### config.mk
export PLATFORM = asap7
export DESIGN_NAME = p4_router_egress_demux
export DESIGN_NICKNAME = d
export VERILOG_FILES = /design/src/rtl/p4_router_pkg.sv /design/src/rtl/p4_router_meta_fifo.sv /design/src/rtl/p4_router_egress_demux.sv
export SDC_FILE = /design/constraint.sdc
export NUM_CORES = 1
export LEC_CHECK = 0
export ABC_AREA = 1
export ABC_CLOCK_PERIOD_IN_PS = 580
export CORE_AREA = 1 1 13.7 13.9
export CORNER = WC
export CTS_BUF_LIST = BUFx4_ASAP7_75t_R BUFx8_ASAP7_75t_R
export DETAILED_ROUTE_END_ITERATION = 6
export DIE_AREA = 0 0 14.7 14.9
export DONT_BUFFER_PORTS = 1
export PLACE_DENSITY = 0.46
export RECOVER_POWER = 50
export SLEW_MARGIN = 5
export SYNTH_ARGS = -nofsm -noshare
export SYNTH_HDL_FRONTEND = slang
export SYNTH_SLANG_ARGS = --single-unit
### constraint.sdc
# times in ps, capacitances in fF
create_clock -name clk -period 580 [get_ports clk]
set_input_delay 87 -clock clk [delete_from_list [all_inputs] [get_ports clk]]
set_output_delay 87 -clock clk [all_outputs]
set_load 5 [all_outputs]
### src/rtl/p4_router_pkg.sv
// Shared types and constants for the P4 router egress demultiplexer.
// Contents:
//   state_e              - egress FSM states (idle, forward, discard)
//   DefaultMetadataWidth - default width of the P4 user metadata word
//   DefaultDropBit       - default metadata bit index of the drop flag
//   DropCountWidth       - width of the dropped-packet counter
//   AxisDataWidth/KeepW  - AXI-Stream tdata / tkeep widths
package p4_router_pkg;

  typedef enum logic [1:0] {
    StIdle    = 2'd0,
    StForward = 2'd1,
    StDiscard = 2'd2
  } state_e;

  localparam int unsigned DefaultMetadataWidth = 19;
  localparam int unsigned DefaultDropBit       = 18;
  localparam int unsigned DropCountWidth       = 32;
  localparam int unsigned AxisDataWidth        = 64;
  localparam int unsigned AxisKeepWidth        = 8;

endpackage

### src/rtl/p4_router_meta_fifo.sv
// Synchronous metadata FIFO for the egress demultiplexer.
// A push while full is accepted only when a pop happens in the same cycle;
// a pop while empty is ignored. Read data is the head entry (show-ahead).
// Ports:
//   clk, sresetn - clock and synchronous active-low reset (empties the FIFO)
//   push, wdata  - write request and data
//   pop          - consume the head entry
//   rdata        - head entry, valid while empty is low
//   full, empty  - occupancy flags
module p4_router_meta_fifo #(
  parameter int unsigned Width = 19,
  parameter int unsigned Depth = 4
) (
  input  logic             clk,
  input  logic             sresetn,
  input  logic             push,
  input  logic [Width-1:0] wdata,
  input  logic             pop,
  output logic [Width-1:0] rdata,
  output logic             full,
  output logic             empty
);

  localparam int unsigned AddrW = $clog2(Depth);

  logic [Width-1:0] mem_q [Depth];
  // Pointers carry one extra wrap bit to tell full from empty.
  logic [AddrW:0]   wptr_q, rptr_q;
  logic             push_ok, pop_ok;

  assign empty   = (wptr_q == rptr_q);
  assign full    = (wptr_q[AddrW] != rptr_q[AddrW]) &&
                   (wptr_q[AddrW-1:0] == rptr_q[AddrW-1:0]);
  assign pop_ok  = pop && !empty;
  assign push_ok = push && (!full || pop_ok);
  assign rdata   = mem_q[rptr_q[AddrW-1:0]];

  always_ff @(posedge clk) begin
    if (!sresetn) begin
      wptr_q <= '0;
      rptr_q <= '0;
    end else begin
      if (push_ok) wptr_q <= wptr_q + 1'b1;
      if (pop_ok)  rptr_q <= rptr_q + 1'b1;
    end
  end

  // Storage needs no reset; the pointers define what is valid.
  always_ff @(posedge clk) begin
    if (push_ok) mem_q[wptr_q[AddrW-1:0]] <= wdata;
  end

endmodule

### src/rtl/p4_router_egress_demux.sv
// P4 router egress demultiplexer: steers each packet of the input AXI-Stream
// to one of NUM_PORTS egress streams, chosen by the metadata word the P4
// router emits for that packet. Metadata words are queued in order; each
// packet consumes one word when it starts. Packets with the drop flag set or
// an out-of-range port field are drained and discarded.
// Ports:
//   clk, sresetn       - clock and synchronous active-low reset
//   data_in_*          - input AXI-Stream (64-bit tdata, 8-bit tkeep)
//   meta_in[_valid]    - per-packet metadata, one-cycle strobe, no backpressure
//   data_out_*         - egress streams, port p at slice p of each bus
//   drop_count         - saturating count of discarded packets
//   meta_overflow      - sticky, set when a metadata word is lost to a full queue
// Optional feature: define P4_ROUTER_EGRESS_STATS_EN to build drop_count and
// meta_overflow; otherwise both are tied to zero.
module p4_router_egress_demux
  import p4_router_pkg::*;
#(
  parameter int unsigned METADATA_WIDTH  = DefaultMetadataWidth,
  parameter int unsigned NUM_PORTS       = 4,
  parameter int unsigned DROP_BIT        = DefaultDropBit,
  parameter int unsigned META_FIFO_DEPTH = 4
) (
  input  logic                               clk,
  input  logic                               sresetn,
  input  logic [AxisDataWidth-1:0]           data_in_tdata,
  input  logic [AxisKeepWidth-1:0]           data_in_tkeep,
  input  logic                               data_in_tvalid,
  input  logic                               data_in_tlast,
  output logic                               data_in_tready,
  input  logic [METADATA_WIDTH-1:0]          meta_in,
  input  logic                               meta_in_valid,
  output logic [NUM_PORTS*AxisDataWidth-1:0] data_out_tdata,
  output logic [NUM_PORTS*AxisKeepWidth-1:0] data_out_tkeep,
  output logic [NUM_PORTS-1:0]               data_out_tvalid,
  output logic [NUM_PORTS-1:0]               data_out_tlast,
  input  logic [NUM_PORTS-1:0]               data_out_tready,
  output logic [DropCountWidth-1:0]          drop_count,
  output logic                               meta_overflow
);

  localparam int unsigned PortW = $clog2(NUM_PORTS);

  if (NUM_PORTS < 2 || NUM_PORTS > 16) begin : g_bad_num_ports
    $error("NUM_PORTS must be in 2..16");
  end
  if (DROP_BIT >= METADATA_WIDTH) begin : g_bad_drop_bit
    $error("DROP_BIT must be below METADATA_WIDTH");
  end
  if (PortW > METADATA_WIDTH) begin : g_bad_meta_width
    $error("METADATA_WIDTH too narrow for the port field");
  end
  if (META_FIFO_DEPTH < 2 || (META_FIFO_DEPTH & (META_FIFO_DEPTH - 1)) != 0) begin : g_bad_depth
    $error("META_FIFO_DEPTH must be a power of 2, at least 2");
  end

  state_e                    state_q;
  logic [PortW-1:0]          sel_q;
  logic [METADATA_WIDTH-1:0] fifo_rdata;
  logic                      fifo_full, fifo_empty;
  logic                      pop;
  logic [PortW-1:0]          port_field;
  logic                      discard_pkt;
  logic                      in_last_hs;

  assign pop         = (state_q == StIdle) && !fifo_empty && data_in_tvalid;
  assign port_field  = fifo_rdata[PortW-1:0];
  assign discard_pkt = fifo_rdata[DROP_BIT] || (32'(port_field) >= NUM_PORTS);
  assign in_last_hs  = data_in_tvalid && data_in_tready && data_in_tlast;

  p4_router_meta_fifo #(
    .Width (METADATA_WIDTH),
    .Depth (META_FIFO_DEPTH)
  ) u_meta_fifo (
    .clk     (clk),
    .sresetn (sresetn),
    .push    (meta_in_valid),
    .wdata   (meta_in),
    .pop     (pop),
    .rdata   (fifo_rdata),
    .full    (fifo_full),
    .empty   (fifo_empty)
  );

  always_ff @(posedge clk) begin
    if (!sresetn) begin
      state_q <= StIdle;
      sel_q   <= '0;
    end else begin
      unique case (state_q)
        StIdle: begin
          if (pop) begin
            sel_q   <= port_field;
            state_q <= discard_pkt ? StDiscard : StForward;
          end
        end
        StForward, StDiscard: begin
          if (in_last_hs) state_q <= StIdle;
        end
        default: state_q <= StIdle;
      endcase
    end
  end

  // Payload is broadcast; only the selected port sees tvalid.
  assign data_out_tdata = {NUM_PORTS{data_in_tdata}};
  assign data_out_tkeep = {NUM_PORTS{data_in_tkeep}};
  assign data_out_tlast = {NUM_PORTS{data_in_tlast}};

  // Handshake outputs are gated by sresetn so they are quiet for the whole
  // reset, not only from the first reset edge on.
  always_comb begin
    data_out_tvalid = '0;
    data_in_tready  = 1'b0;
    unique case (state_q)
      StForward: begin
        data_out_tvalid[sel_q] = data_in_tvalid && sresetn;
        data_in_tready         = data_out_tready[sel_q] && sresetn;
      end
      StDiscard: data_in_tready = sresetn;
      default: ;
    endcase
  end

  // Only the port field and drop flag steer the packet.
  logic unused_meta;
  assign unused_meta = ^fifo_rdata;

`ifdef P4_ROUTER_EGRESS_STATS_EN
  logic [DropCountWidth-1:0] drop_count_q;
  logic                      meta_overflow_q;

  always_ff @(posedge clk) begin
    if (!sresetn) begin
      drop_count_q    <= '0;
      meta_overflow_q <= 1'b0;
    end else begin
      if (state_q == StDiscard && in_last_hs && drop_count_q != '1) begin
        drop_count_q <= drop_count_q + 1'b1;
      end
      // A word is lost only when the queue is full and nothing leaves it.
      if (meta_in_valid && fifo_full && !pop) meta_overflow_q <= 1'b1;
    end
  end

  assign drop_count    = drop_count_q;
  assign meta_overflow = meta_overflow_q;
`else
  logic unused_full;
  assign unused_full   = fifo_full;
  assign drop_count    = '0;
  assign meta_overflow = 1'b0;
`endif

endmodule

==> results of run 1 <==
layout by cell type, fill, tap and decap left out, types with 2 or more instances in the layout:
cell type,synthesis,routed
AOI21x1_ASAP7_75t_R,7,7
NAND3x1_ASAP7_75t_R,14,14
XOR2x2_ASAP7_75t_R,2,2
BUFx4_ASAP7_75t_R,0,3
AND2x2_ASAP7_75t_R,9,9
BUFx2_ASAP7_75t_R,330,2
NAND2x2_ASAP7_75t_R,8,8
DFFHQNx1_ASAP7_75t_R,24,24
NOR2x1_ASAP7_75t_R,12,12
OAI21x1_ASAP7_75t_R,20,20
TIELOx1_ASAP7_75t_R,1,33
AO21x1_ASAP7_75t_R,10,10
XNOR2x1_ASAP7_75t_R,2,2
NAND2x1_ASAP7_75t_R,20,20
AND3x1_ASAP7_75t_R,3,3
INVx1_ASAP7_75t_R,31,31
OA21x2_ASAP7_75t_R,6,6
XNOR2x2_ASAP7_75t_R,2,2
cell type report:
class	instances	area, sq um	share of cell area (%)
Clock buffer	4	0.4811	1.793
Inverter	32	1.473	5.489
Multi-Input combinational cell	120	13.54	50.49
Tie cell	33	1.443	5.380
Sequential cell	24	6.998	26.09
Timing Repair Buffer	2	0.1458	0.5435
Tap cell	94	2.741	10.22
sequential cells by signal, summed over array words and instances (netlist names), named ones only:
| register | cells |
|---|---|
| u_meta_fifo.mem_q | 12 |
| u_meta_fifo.rptr_q | 3 |
| u_meta_fifo.wptr_q | 3 |
| sel_q | 2 |
| state_q | 2 |
timing repair:
action | in CTS | in global routing
hold buffers | 0 | 1
resized for setup | 0 | 0
hold endpoints to repair | 0 | 1
worst max path at each step:
stage	to	startpoint	slack (ps)	depth (start not counted)
6_report	data_in_tready	sel_q[0]$_SDFFE_PN0P_	103	6
5_1_grt	data_in_tready	state_q[1]$_SDFFE_PN0P_	83	6
4_1_cts	data_in_tready	state_q[1]$_SDFFE_PN0P_	101	6
3_5_place_dp	u_meta_fifo.mem_q[1][1]$_DFFE_PP_	u_meta_fifo.wptr_q[0]$_SDFFE_PN0P_	129	7
3_3_place_gp	u_meta_fifo.mem_q[1][1]$_DFFE_PP_	u_meta_fifo.wptr_q[0]$_SDFFE_PN0P_	128	7
2_1_floorplan	u_meta_fifo.mem_q[2][18]$_DFFE_PP_	u_meta_fifo.wptr_q[1]$_SDFFE_PN0P_	198	8
per-layer routing:
metal	vias to the layer above	GRT usage [%]	share of wire [%]
M1	603	-	-
M2	741	5.183	23
M3	90	4.686	28
M4	300	2.811	18
M5	144	4.985	24
M6	2	2.906	6.9
M7	-	0	0
power breakdown:
part           internal, mW  leakage [nW]  switching (mW)
sequential           0.0541          66.8         0.00800
clock                0.0119          8.25          0.0118
combinational        0.0241           174          0.0405
logic make-up (layout without fill, tap and decap cells):
group	after synthesis	after routing	share of synthesized area [%]
xor+xnor	6	6	2.120
other cells	1	33	0.09355
compound gates	45	45	10.60
flops	24	24	14.97
simple gates	69	69	16.25
buf+inv	366	38	55.97
per-stage QoR:
| step | power (mW) | hold WS, ps | util (%) | cell area (sq um) | setup WS [ps] |
|---|---|---|---|---|---|
| floorplan | 0.2001 | 88.57 | - | 48.16 | 197.5 |
| global placement | 0.1285 | 91.63 | 16.38 | 26.27 | 128.2 |
| detailed placement | 0.1291 | 93.34 | 16.38 | 26.27 | 129.1 |
| CTS | 0.1520 | 2.922 | 16.68 | 26.75 | 101.0 |
| global route | 0.1573 | 2.194 | 16.73 | 26.83 | 82.88 |
| finish | 0.1506 | 7.467 | 16.73 | 26.83 | 103.2 |
==> flow_summary.ini, run 1 <==
[run_status]
run_status = finished clean

[clocking]
worst_skew_pair.late_latency_ps = 77
tritoncts = built
cts.repair_timing.setup_buffer_count = 0
htreeDepth = 1
clk_pin_slew_worst_paths_ps = 39
number_of_buffers_created_by_cts = 3
number_of_clock_sinks = 24
cts-root-buf = BUFx4_ASAP7_75t_R
clk_path_buf_depth = 2

[timing]
max_freq_mhz = 2097
fin_crit_sh_pct = 82.21
final_hold_violation_count = 0
timing.final.max_slew_violations = 0
unrepaired_setup_endpoints_after_global_routing = false
fin_crit_ps = 476.8
worstMarginPinSlew_ps = 170.7
setup_total_neg_slack_ps = 0
relSlewSlack_pct = 46.66
setup-violations-final = 0
clock-skew-final_ps = 3.992

[global_routing]
first_pass_grt_wire_length_microns = 1011
grt_remaining_overflow = 0
grt_start_max_net_pins = 16
global_route.usage.total_pct = 3.736
first_global_vias = 1752

[setup_path]
worst-r2r-setup-slack_ps = 129
cp-start-kind = register
critical_path.max_stage_delay_ps = 98
cp_data_required_time_ps = 493
ff2ff_path_depth = 7
crit_arrival_ps = 390
worst-path-buf-inv = 2
worst_r2r_startpoint = u_meta_fifo.wptr_q[0]$_SDFFE_PN0P_
crit-reg2reg-capture = u_meta_fifo.mem_q[1][0]$_DFFE_PP_
crit_path_leading_delay_family = flip-flops
timing.critical_path.fanout_max = 4
critPathCaptureType = output port
crit_chain = INVx1 > NOR2x1 > NAND2x1 > NAND2x1 > OAI21x1 > INVx1
timing_worst_setup_path_type = reg2out
worst_path_max_delay_cell = DFFHQNx1_ASAP7_75t_R

[min_path]
min_delay_worst_endpoint = u_meta_fifo.rptr_q[1]$_SDFFE_PN0P_
holdCritPathClass = in2reg
worst_hold_path_cells = 1
worst_hold_startpoint = sresetn

[placed_design]
dpl.cell_count = 304
globalplace.congestion = 0.5039
dp.final_hpwl_microns = 611.6
io_buffer_count = 0

[finish]
diodes = 0
layout.filler_cells = 670
flow.area_growth_from_synthesis_pct = -42.63
nets = 316
finish.cell_count_without_fillers = 309
layout-drive-gt1-share_pct = 16.28

[synth]
synthesis.area_sq_um = 46.76
synth_ff_type = DFFHQNx1_ASAP7_75t_R
synth.largest_area_cell = BUFx2_ASAP7_75t_R
synth.area.top_cells = BUFx2_ASAP7_75t_R 51%, DFFHQNx1_ASAP7_75t_R 15%, OAI21x1_ASAP7_75t_R 5.0%
synth.top_cells.by_count = 330 x BUFx2_ASAP7_75t_R, 31 x INVx1_ASAP7_75t_R, 24 x DFFHQNx1_ASAP7_75t_R
synth_area_per_cell_sq_um = 0.09150
yosys.area.top_type_share_pct = 51.45
post_synthesis_cells = 511
asyncSetResetFlopFracSynth_pct = 0
synth.lib_cells_used.distinct = 26
yosys.cell_count.top_type = BUFx2_ASAP7_75t_R
postSynthRegisterBits = 24
seq_area_frac_synth_pct = 14.97
yosysWarningCount = 1

[floorplanning]
die-width_microns = 14.70
floorplan.core_area_sq_um = 160.4
placement_rows = 47
die_height_microns = 14.90
top_level_ports = 430
die-area_sq_um = 219.0
initial_utilization_pct = 29.16

[drt]
vias = 1880
first_iter_violations = 15
wl_microns = 742
m3WireLength_microns = 209
m4_length_microns = 131
drcViolationCount = 0
m2_length_microns = 167
vias_per_cell = 6.084
post_drt_wl_per_cell_microns = 2.401
dr.pass1.iters = 2
final_antenna_net_count = 0

[run]
cap_viol_max_count = 0

[pwr]
power.density_cell_area_nw_per_um2 = 5613
p_leak_nw = 248.9
worst_ir_drop_vdd_v = 0.0009759
Power figures use the tool's default switching activity.
==> run 2, diff against run 1 <==
--- a/config.mk
+++ b/config.mk
@@ -6,14 +6,14 @@
 export NUM_CORES = 1
 export LEC_CHECK = 0
 export ABC_AREA = 1
-export ABC_CLOCK_PERIOD_IN_PS = 580
-export CORE_AREA = 1 1 13.7 13.9
+export ABC_CLOCK_PERIOD_IN_PS = 390
+export CORE_AREA = 1 1 13.8 14
 export CORNER = WC
 export CTS_BUF_LIST = BUFx4_ASAP7_75t_R BUFx8_ASAP7_75t_R
 export DETAILED_ROUTE_END_ITERATION = 6
-export DIE_AREA = 0 0 14.7 14.9
+export DIE_AREA = 0 0 14.8 15
 export DONT_BUFFER_PORTS = 1
-export PLACE_DENSITY = 0.46
+export PLACE_DENSITY = 0.47
 export RECOVER_POWER = 50
 export SLEW_MARGIN = 5
 export SYNTH_ARGS = -nofsm -noshare
==> constraint.sdc (replaced) <==
# times in ps, capacitances in fF
create_clock -name clk -period 390 [get_ports clk]
set_input_delay 58.5 -clock clk [delete_from_list [all_inputs] [get_ports clk]]
set_output_delay 58.5 -clock clk [all_outputs]
set_load 5 [all_outputs]
==> run 2 against run 1 <==
  * The flow now finishes with violations (negative setup slack)
  * Clock power up 18%
  * Global-route usage about the same
  * Combinational power rose by 73%
  * Non-clock buffer count is 21 higher
  * Sequential power increased by 46%
  * Final area rose by 7.2%
  * Final cell count rose by 6.5%
  * Worst setup slack worse by 110 ps
  * Critical endpoint unchanged
  * Largest cell class unchanged
==> flow_summary.ini, run 2 (synthesized netlist as in run 1, its figures left out) <==
[clocking]
number_of_clock_sinks = 24
number_of_buffers_created_by_cts = 3
htreeDepth = 1
worst_skew_pair.late_latency_ps = 76
cts-root-buf = BUFx4_ASAP7_75t_R
clk_path_buf_depth = 2
clk_pin_slew_worst_paths_ps = 38
tritoncts = built

[drt]
drcViolationCount = 0
dr.pass1.iters = 2
vias = 1987
first_iter_violations = 15
final_antenna_net_count = 0
post_drt_wl_per_cell_microns = 2.240
wl_microns = 737
vias_per_cell = 6.040

[timing]
fin_crit_ps = 398.9
setup-violations-final = 2
final_layout_worst_hold_slack_ps = 6.574
final_hold_violation_count = 0
worstMarginPinSlew_ps = 94.34
relSlewSlack_pct = 70.52
clock-skew-final_ps = 3.711
setup_slack_ps = -8.888
fin_crit_sh_pct = 102.3
timing.final.max_slew_violations = 0
unrepaired_setup_endpoints_after_global_routing = true
setup_total_neg_slack_ps = -16.39
max_freq_mhz = 2507

[global_routing]
first_global_vias = 1862
grt_start_max_net_pins = 16
first_pass_grt_wire_length_microns = 1025
grt_remaining_overflow = 0
global_route.usage.total_pct = 3.699

[floorplanning]
top_level_ports = 430
die_height_microns = 15
floorplan.core_area_sq_um = 161.7
placement_rows = 47
die-width_microns = 14.80
die-area_sq_um = 222.0
initial_utilization_pct = 28.91

[finish]
diodes = 0
mostFrequentLayoutCells = 33 x TIELOx1_ASAP7_75t_R, 29 x INVx1_ASAP7_75t_R, 24 x DFFHQNx1_ASAP7_75t_R
layout-drive-gt1-share_pct = 26.38
flow.area_growth_from_synthesis_pct = -38.51
largest_register_ff_count = 12
nets = 337
final_common_cell = TIELOx1_ASAP7_75t_R

[setup_path]
crit_arrival_ps = 340
critPathCaptureType = output port
timing_worst_setup_path_type = reg2out
timing.critical_path.fanout_max = 3
cp_data_required_time_ps = 332
cp-start-kind = register

[placed_design]
globalplace.congestion = 0.5146
io_buffer_count = 0
dp.final_hpwl_microns = 613.1

[pwr]
p_leak_nw = 291.9
power.density_cell_area_nw_per_um2 = 8012
total_power_mw = 0.2304
worst_ir_drop_vdd_v = 0.001499

[min_path]
holdCritPathClass = in2reg

[run_status]
violations = negative setup slack
run_status = finished with violations

[run]
cap_viol_max_count = 0
-- run 2: cell types whose count changed in the layout (fill, tap and decap cells not counted), sizes merged --
cell,change
BUF,+20
-- run 2: through the flow --
stage,setup WS [ps],cell area [sq um],utilization (%),std cells
finish,-8.888,28.75,17.78,329
global placement,15.81,27.02,16.71,313
CTS,-8.513,28.21,17.45,326
detailed placement,19.71,27.02,16.71,313
floorplan,7.543,48.16,-,543
global route,-22.15,28.75,17.78,329
-- run 2: critical path: stages (launching register included) --
cell	delay (ps)
DFFHQNx1_ASAP7_75t_R	95
INVx1_ASAP7_75t_R	30
NAND2x1_ASAP7_75t_R	29
NAND2x1_ASAP7_75t_R	25
AND2x2_ASAP7_75t_R	35
OAI21x1_ASAP7_75t_R	20
INVx2_ASAP7_75t_R	29
-- run 2: path summary, 6_finish.rpt --
path                            slack (ps)                                  to  depth (start not counted)                               from
worst min-delay path                     7             state_q[0]$_SDFFE_PN0P_                          3                      data_in_tlast
worst max-delay path                    -9                      data_in_tready                          6            state_q[0]$_SDFFE_PN0P_
worst max register to register          21  u_meta_fifo.mem_q[3][18]$_DFFE_PP_                          7            state_q[1]$_SDFFE_PN0P_
worst min register to register          93   u_meta_fifo.mem_q[2][0]$_DFFE_PP_                          3  u_meta_fifo.mem_q[2][0]$_DFFE_PP_
-- run 2: repair_timing --
item,CTS,global route
gates resized for setup,7,3
endpoints found under the setup margin,5,17
hold buffers,4,0
hold endpoints to repair,15,0
pin swaps,7,3
setup buffers,6,3
-- run 2: layer usage --
layer	up-vias	GRT usage (%)	routed length, microns
M2	777	5.539	175
M3	90	4.150	186
M5	143	4.994	189
M1	644	-	-
M6	2	3.049	55
M7	-	0	0
M4	331	2.811	130
-- run 2: where the power goes --
| part | leakage, nW | switching [mW] | internal, mW |
|---|---|---|---|
| logic | 220 | 0.0658 | 0.0456 |
| clock network | 4.95 | 0.0168 | 0.0110 |
| registers | 66.8 | 0.0104 | 0.0805 |
| total | 292 | 0.0930 | 0.137 |
-- run 2: layout make-up --
class                      instances  area [sq um]
tie                               33         1.443
multi-input combinational        120         13.87
fill                             696         133.0
sequential                        24         6.998
tap                               94         2.741
clock buffer                       3        0.3062
timing repair buffer              23         1.895
inverter                          32         1.502
==> run 3, diff against run 2 <==
--- a/config.mk
+++ b/config.mk
@@ -6,14 +6,15 @@
 export NUM_CORES = 1
 export LEC_CHECK = 0
 export ABC_AREA = 1
-export ABC_CLOCK_PERIOD_IN_PS = 390
-export CORE_AREA = 1 1 13.8 14
+export ABC_CLOCK_PERIOD_IN_PS = 500
+export CORE_AREA = 1 1 13.7 13.9
 export CORNER = WC
-export CTS_BUF_LIST = BUFx4_ASAP7_75t_R BUFx8_ASAP7_75t_R
+export CTS_BUF_LIST = BUFx4_ASAP7_75t_R
+export CTS_CLUSTER_SIZE = 25
 export DETAILED_ROUTE_END_ITERATION = 6
-export DIE_AREA = 0 0 14.8 15
+export DIE_AREA = 0 0 14.7 14.9
 export DONT_BUFFER_PORTS = 1
-export PLACE_DENSITY = 0.47
+export PLACE_DENSITY = 0.46
 export RECOVER_POWER = 50
 export SLEW_MARGIN = 5
 export SYNTH_ARGS = -nofsm -noshare
==> constraint.sdc (replaced) <==
# times in ps, capacitances in fF
create_clock -name clk -period 500 [get_ports clk]
set_input_delay 75 -clock clk [delete_from_list [all_inputs] [get_ports clk]]
set_output_delay 75 -clock clk [all_outputs]
set_load 5 [all_outputs]
==> run 3 against run 2 <==
  * The flow now finishes without violations
  * Clock power decreased by 18%
  * Largest power group unchanged
  * Clock skew increased by 1.5 ps
  * Global-route usage about the same
  * Via count decreased by 3.5%
  * Critical path depth unchanged
  * Largest cell class unchanged
==> flow_summary.ini, run 3 (synthesized netlist as in run 1, its figures left out) <==
[finish]
final_area_sq_um = 27.15
diodes = 0
mostFrequentLayoutCells = 33 x TIELOx1_ASAP7_75t_R, 31 x INVx1_ASAP7_75t_R, 24 x DFFHQNx1_ASAP7_75t_R
final_common_cell = TIELOx1_ASAP7_75t_R
layout.core_utilization_pct = 16.93
largest_register_ff_count = 12
nets = 321
flow.area_growth_from_synthesis_pct = -41.94
layout-drive-gt1-share_pct = 18.18

[run_status]
run_status = finished clean

[pwr]
p_sw_share_pct = 41.05
p_leak_nw = 253.0
net-switching-power_mw = 0.06994
power.density_cell_area_nw_per_um2 = 6277
power.share.combinational_pct = 44.5
worst_ir_drop_vdd_v = 0.001368
cell_internal_pwr_mw = 0.1002
pwr-share-clk_pct = 13.5
power_frac_seq_pct = 42.0

[min_path]
min_delay_worst_endpoint = u_meta_fifo.mem_q[3][0]$_DFFE_PP_
worst_hold_startpoint = meta_in[0]
holdCritPathClass = in2reg
worst_hold_path_cells = 2

[placed_design]
post_dp_cell_area_sq_um = 26.49
io_buffer_count = 0
globalplace.congestion = 0.5017
dp.final_hpwl_microns = 603.7

[drt]
vias = 1917
final_antenna_net_count = 0
post_drt_wl_per_cell_microns = 2.334
vias_per_cell = 6.105
dr.pass1.iters = 2
wl_microns = 733
drcViolationCount = 0
first_iter_violations = 33

[global_routing]
first_pass_grt_wire_length_microns = 995
global_route.usage.total_pct = 3.713
first_global_vias = 1757
grt_start_max_net_pins = 16
grt_remaining_overflow = 0

[timing]
relSlewSlack_pct = 55.59
worstMarginPinSlew_ps = 142.1
unrepaired_setup_endpoints_after_global_routing = false
setup-violations-final = 0
max_freq_mhz = 2170
timing.final.max_slew_violations = 0
fin_crit_ps = 460.8
setup_total_neg_slack_ps = 0
final_hold_violation_count = 0
clock-skew-final_ps = 5.183
fin_crit_sh_pct = 92.16

[setup_path]
ff2ff_path_depth = 7
cp_data_required_time_ps = 425
critPathCaptureType = output port
cp-start-kind = register
worst-path-buf-inv = 2
worst-r2r-setup-slack_ps = 78
crit_chain = INVx1 > NOR2x1 > NAND2x1 > NAND2x1 > OAI21x1 > INVx1
timing.critical_path.fanout_max = 4
critical_path.max_stage_delay_ps = 97
timing_worst_setup_path_type = reg2out
crit_arrival_ps = 386
crit_path_leading_delay_family = flip-flops
worst_r2r_startpoint = u_meta_fifo.wptr_q[1]$_SDFFE_PN0P_
crit-reg2reg-capture = u_meta_fifo.wptr_q[2]$_SDFFE_PN0P_
worst_path_max_delay_cell = DFFHQNx1_ASAP7_75t_R

[run]
cap_viol_max_count = 0

[clocking]
tritoncts = built
number_of_buffers_created_by_cts = 3
number_of_clock_sinks = 24
cts-root-buf = BUFx4_ASAP7_75t_R
clk_pin_slew_worst_paths_ps = 41
htreeDepth = 1
worst_skew_pair.late_latency_ps = 78
clk_path_buf_depth = 2

[floorplanning]
initial_utilization_pct = 29.16
top_level_ports = 430
placement_rows = 47
die_height_microns = 14.90
floorplan.core_area_sq_um = 160.4
die-width_microns = 14.70
die-area_sq_um = 219.0
## run 3: cell types whose count changed in the layout (fill, tap and decap cells not counted), sizes merged
cell	delta
INV	+1
BUF	-16
## run 3: final cells by class
type                            count  area [sq um]
Fill cell                         668         133.2
Multi-Input combinational cell    120         13.54
Sequential cell                    24         6.998
Tap cell                           94         2.741
Inverter                           32         1.473
Tie cell                           33         1.443
Timing Repair Buffer                7        0.5832
Clock buffer                        3        0.3062
Clock inverter                      1       0.05832
## run 3: how the worst max path moves through the flow
stage,start,endpoint,slack [ps],cells past startpoint
3_5_place_dp,u_meta_fifo.wptr_q[1]$_SDFFE_PN0P_,u_meta_fifo.mem_q[3][18]$_DFFE_PP_,79,7
6_report,sel_q[0]$_SDFFE_PN0P_,data_in_tready,39,6
5_1_grt,sel_q[0]$_SDFFE_PN0P_,data_in_tready,14,6
2_1_floorplan,u_meta_fifo.wptr_q[1]$_SDFFE_PN0P_,u_meta_fifo.mem_q[2][18]$_DFFE_PP_,118,8
4_1_cts,sel_q[0]$_SDFFE_PN0P_,data_in_tready,34,6
3_3_place_gp,u_meta_fifo.wptr_q[1]$_SDFFE_PN0P_,u_meta_fifo.mem_q[3][18]$_DFFE_PP_,79,7
## run 3: repair_timing
item                                   CTS  global route
resized for setup                        0             0
setup buffers                            0             0
endpoints found under the hold margin    3             2
hold buffers                             1             3
## run 3: routing by layer
layer	wire length (microns)	up-vias	global-route usage, %
M1	-	613	-
M2	162	778	4.898
M3	205	75	4.603
M4	133	305	3.014
M5	179	144	5.078
M6	51	2	2.906
M7	0	-	0
## run 3: stage by stage
step | hold slack [ps] | total power [mW] | setup slack [ps] | cells
after CTS | 1.161 | 0.1721 | 34.39 | 311
final | 4.522 | 0.1704 | 39.19 | 314
after global placement | 80.81 | 0.1492 | 79.46 | 306
after floorplan | 79.97 | 0.2320 | 117.5 | 543
after global routing | 1.209 | 0.1786 | 13.80 | 314
after detailed placement | 80.86 | 0.1496 | 79.11 | 306
## run 3: worst register-to-register path, stage delays in order, from the launching register on
cell	delay (ps)
DFFHQNx1_ASAP7_75t_R	117
XNOR2x1_ASAP7_75t_R	55
NAND2x2_ASAP7_75t_R	21
AOI211x1_ASAP7_75t_R	39
NOR2x2_ASAP7_75t_R	66
INVx6_ASAP7_75t_R	54
NAND2x1_ASAP7_75t_R	28
AOI21x1_ASAP7_75t_R	20
## run 3: power by group through the flow
stage,sequential [mW],clock [mW],combinational (mW)
2_1_floorplan,0.0715,0,0.160
3_3_place_gp,0.0739,0,0.0753
3_5_place_dp,0.0736,0,0.0760
4_1_cts,0.0717,0.0243,0.0761
5_1_grt,0.0725,0.0254,0.0807
6_report,0.0716,0.0229,0.0758
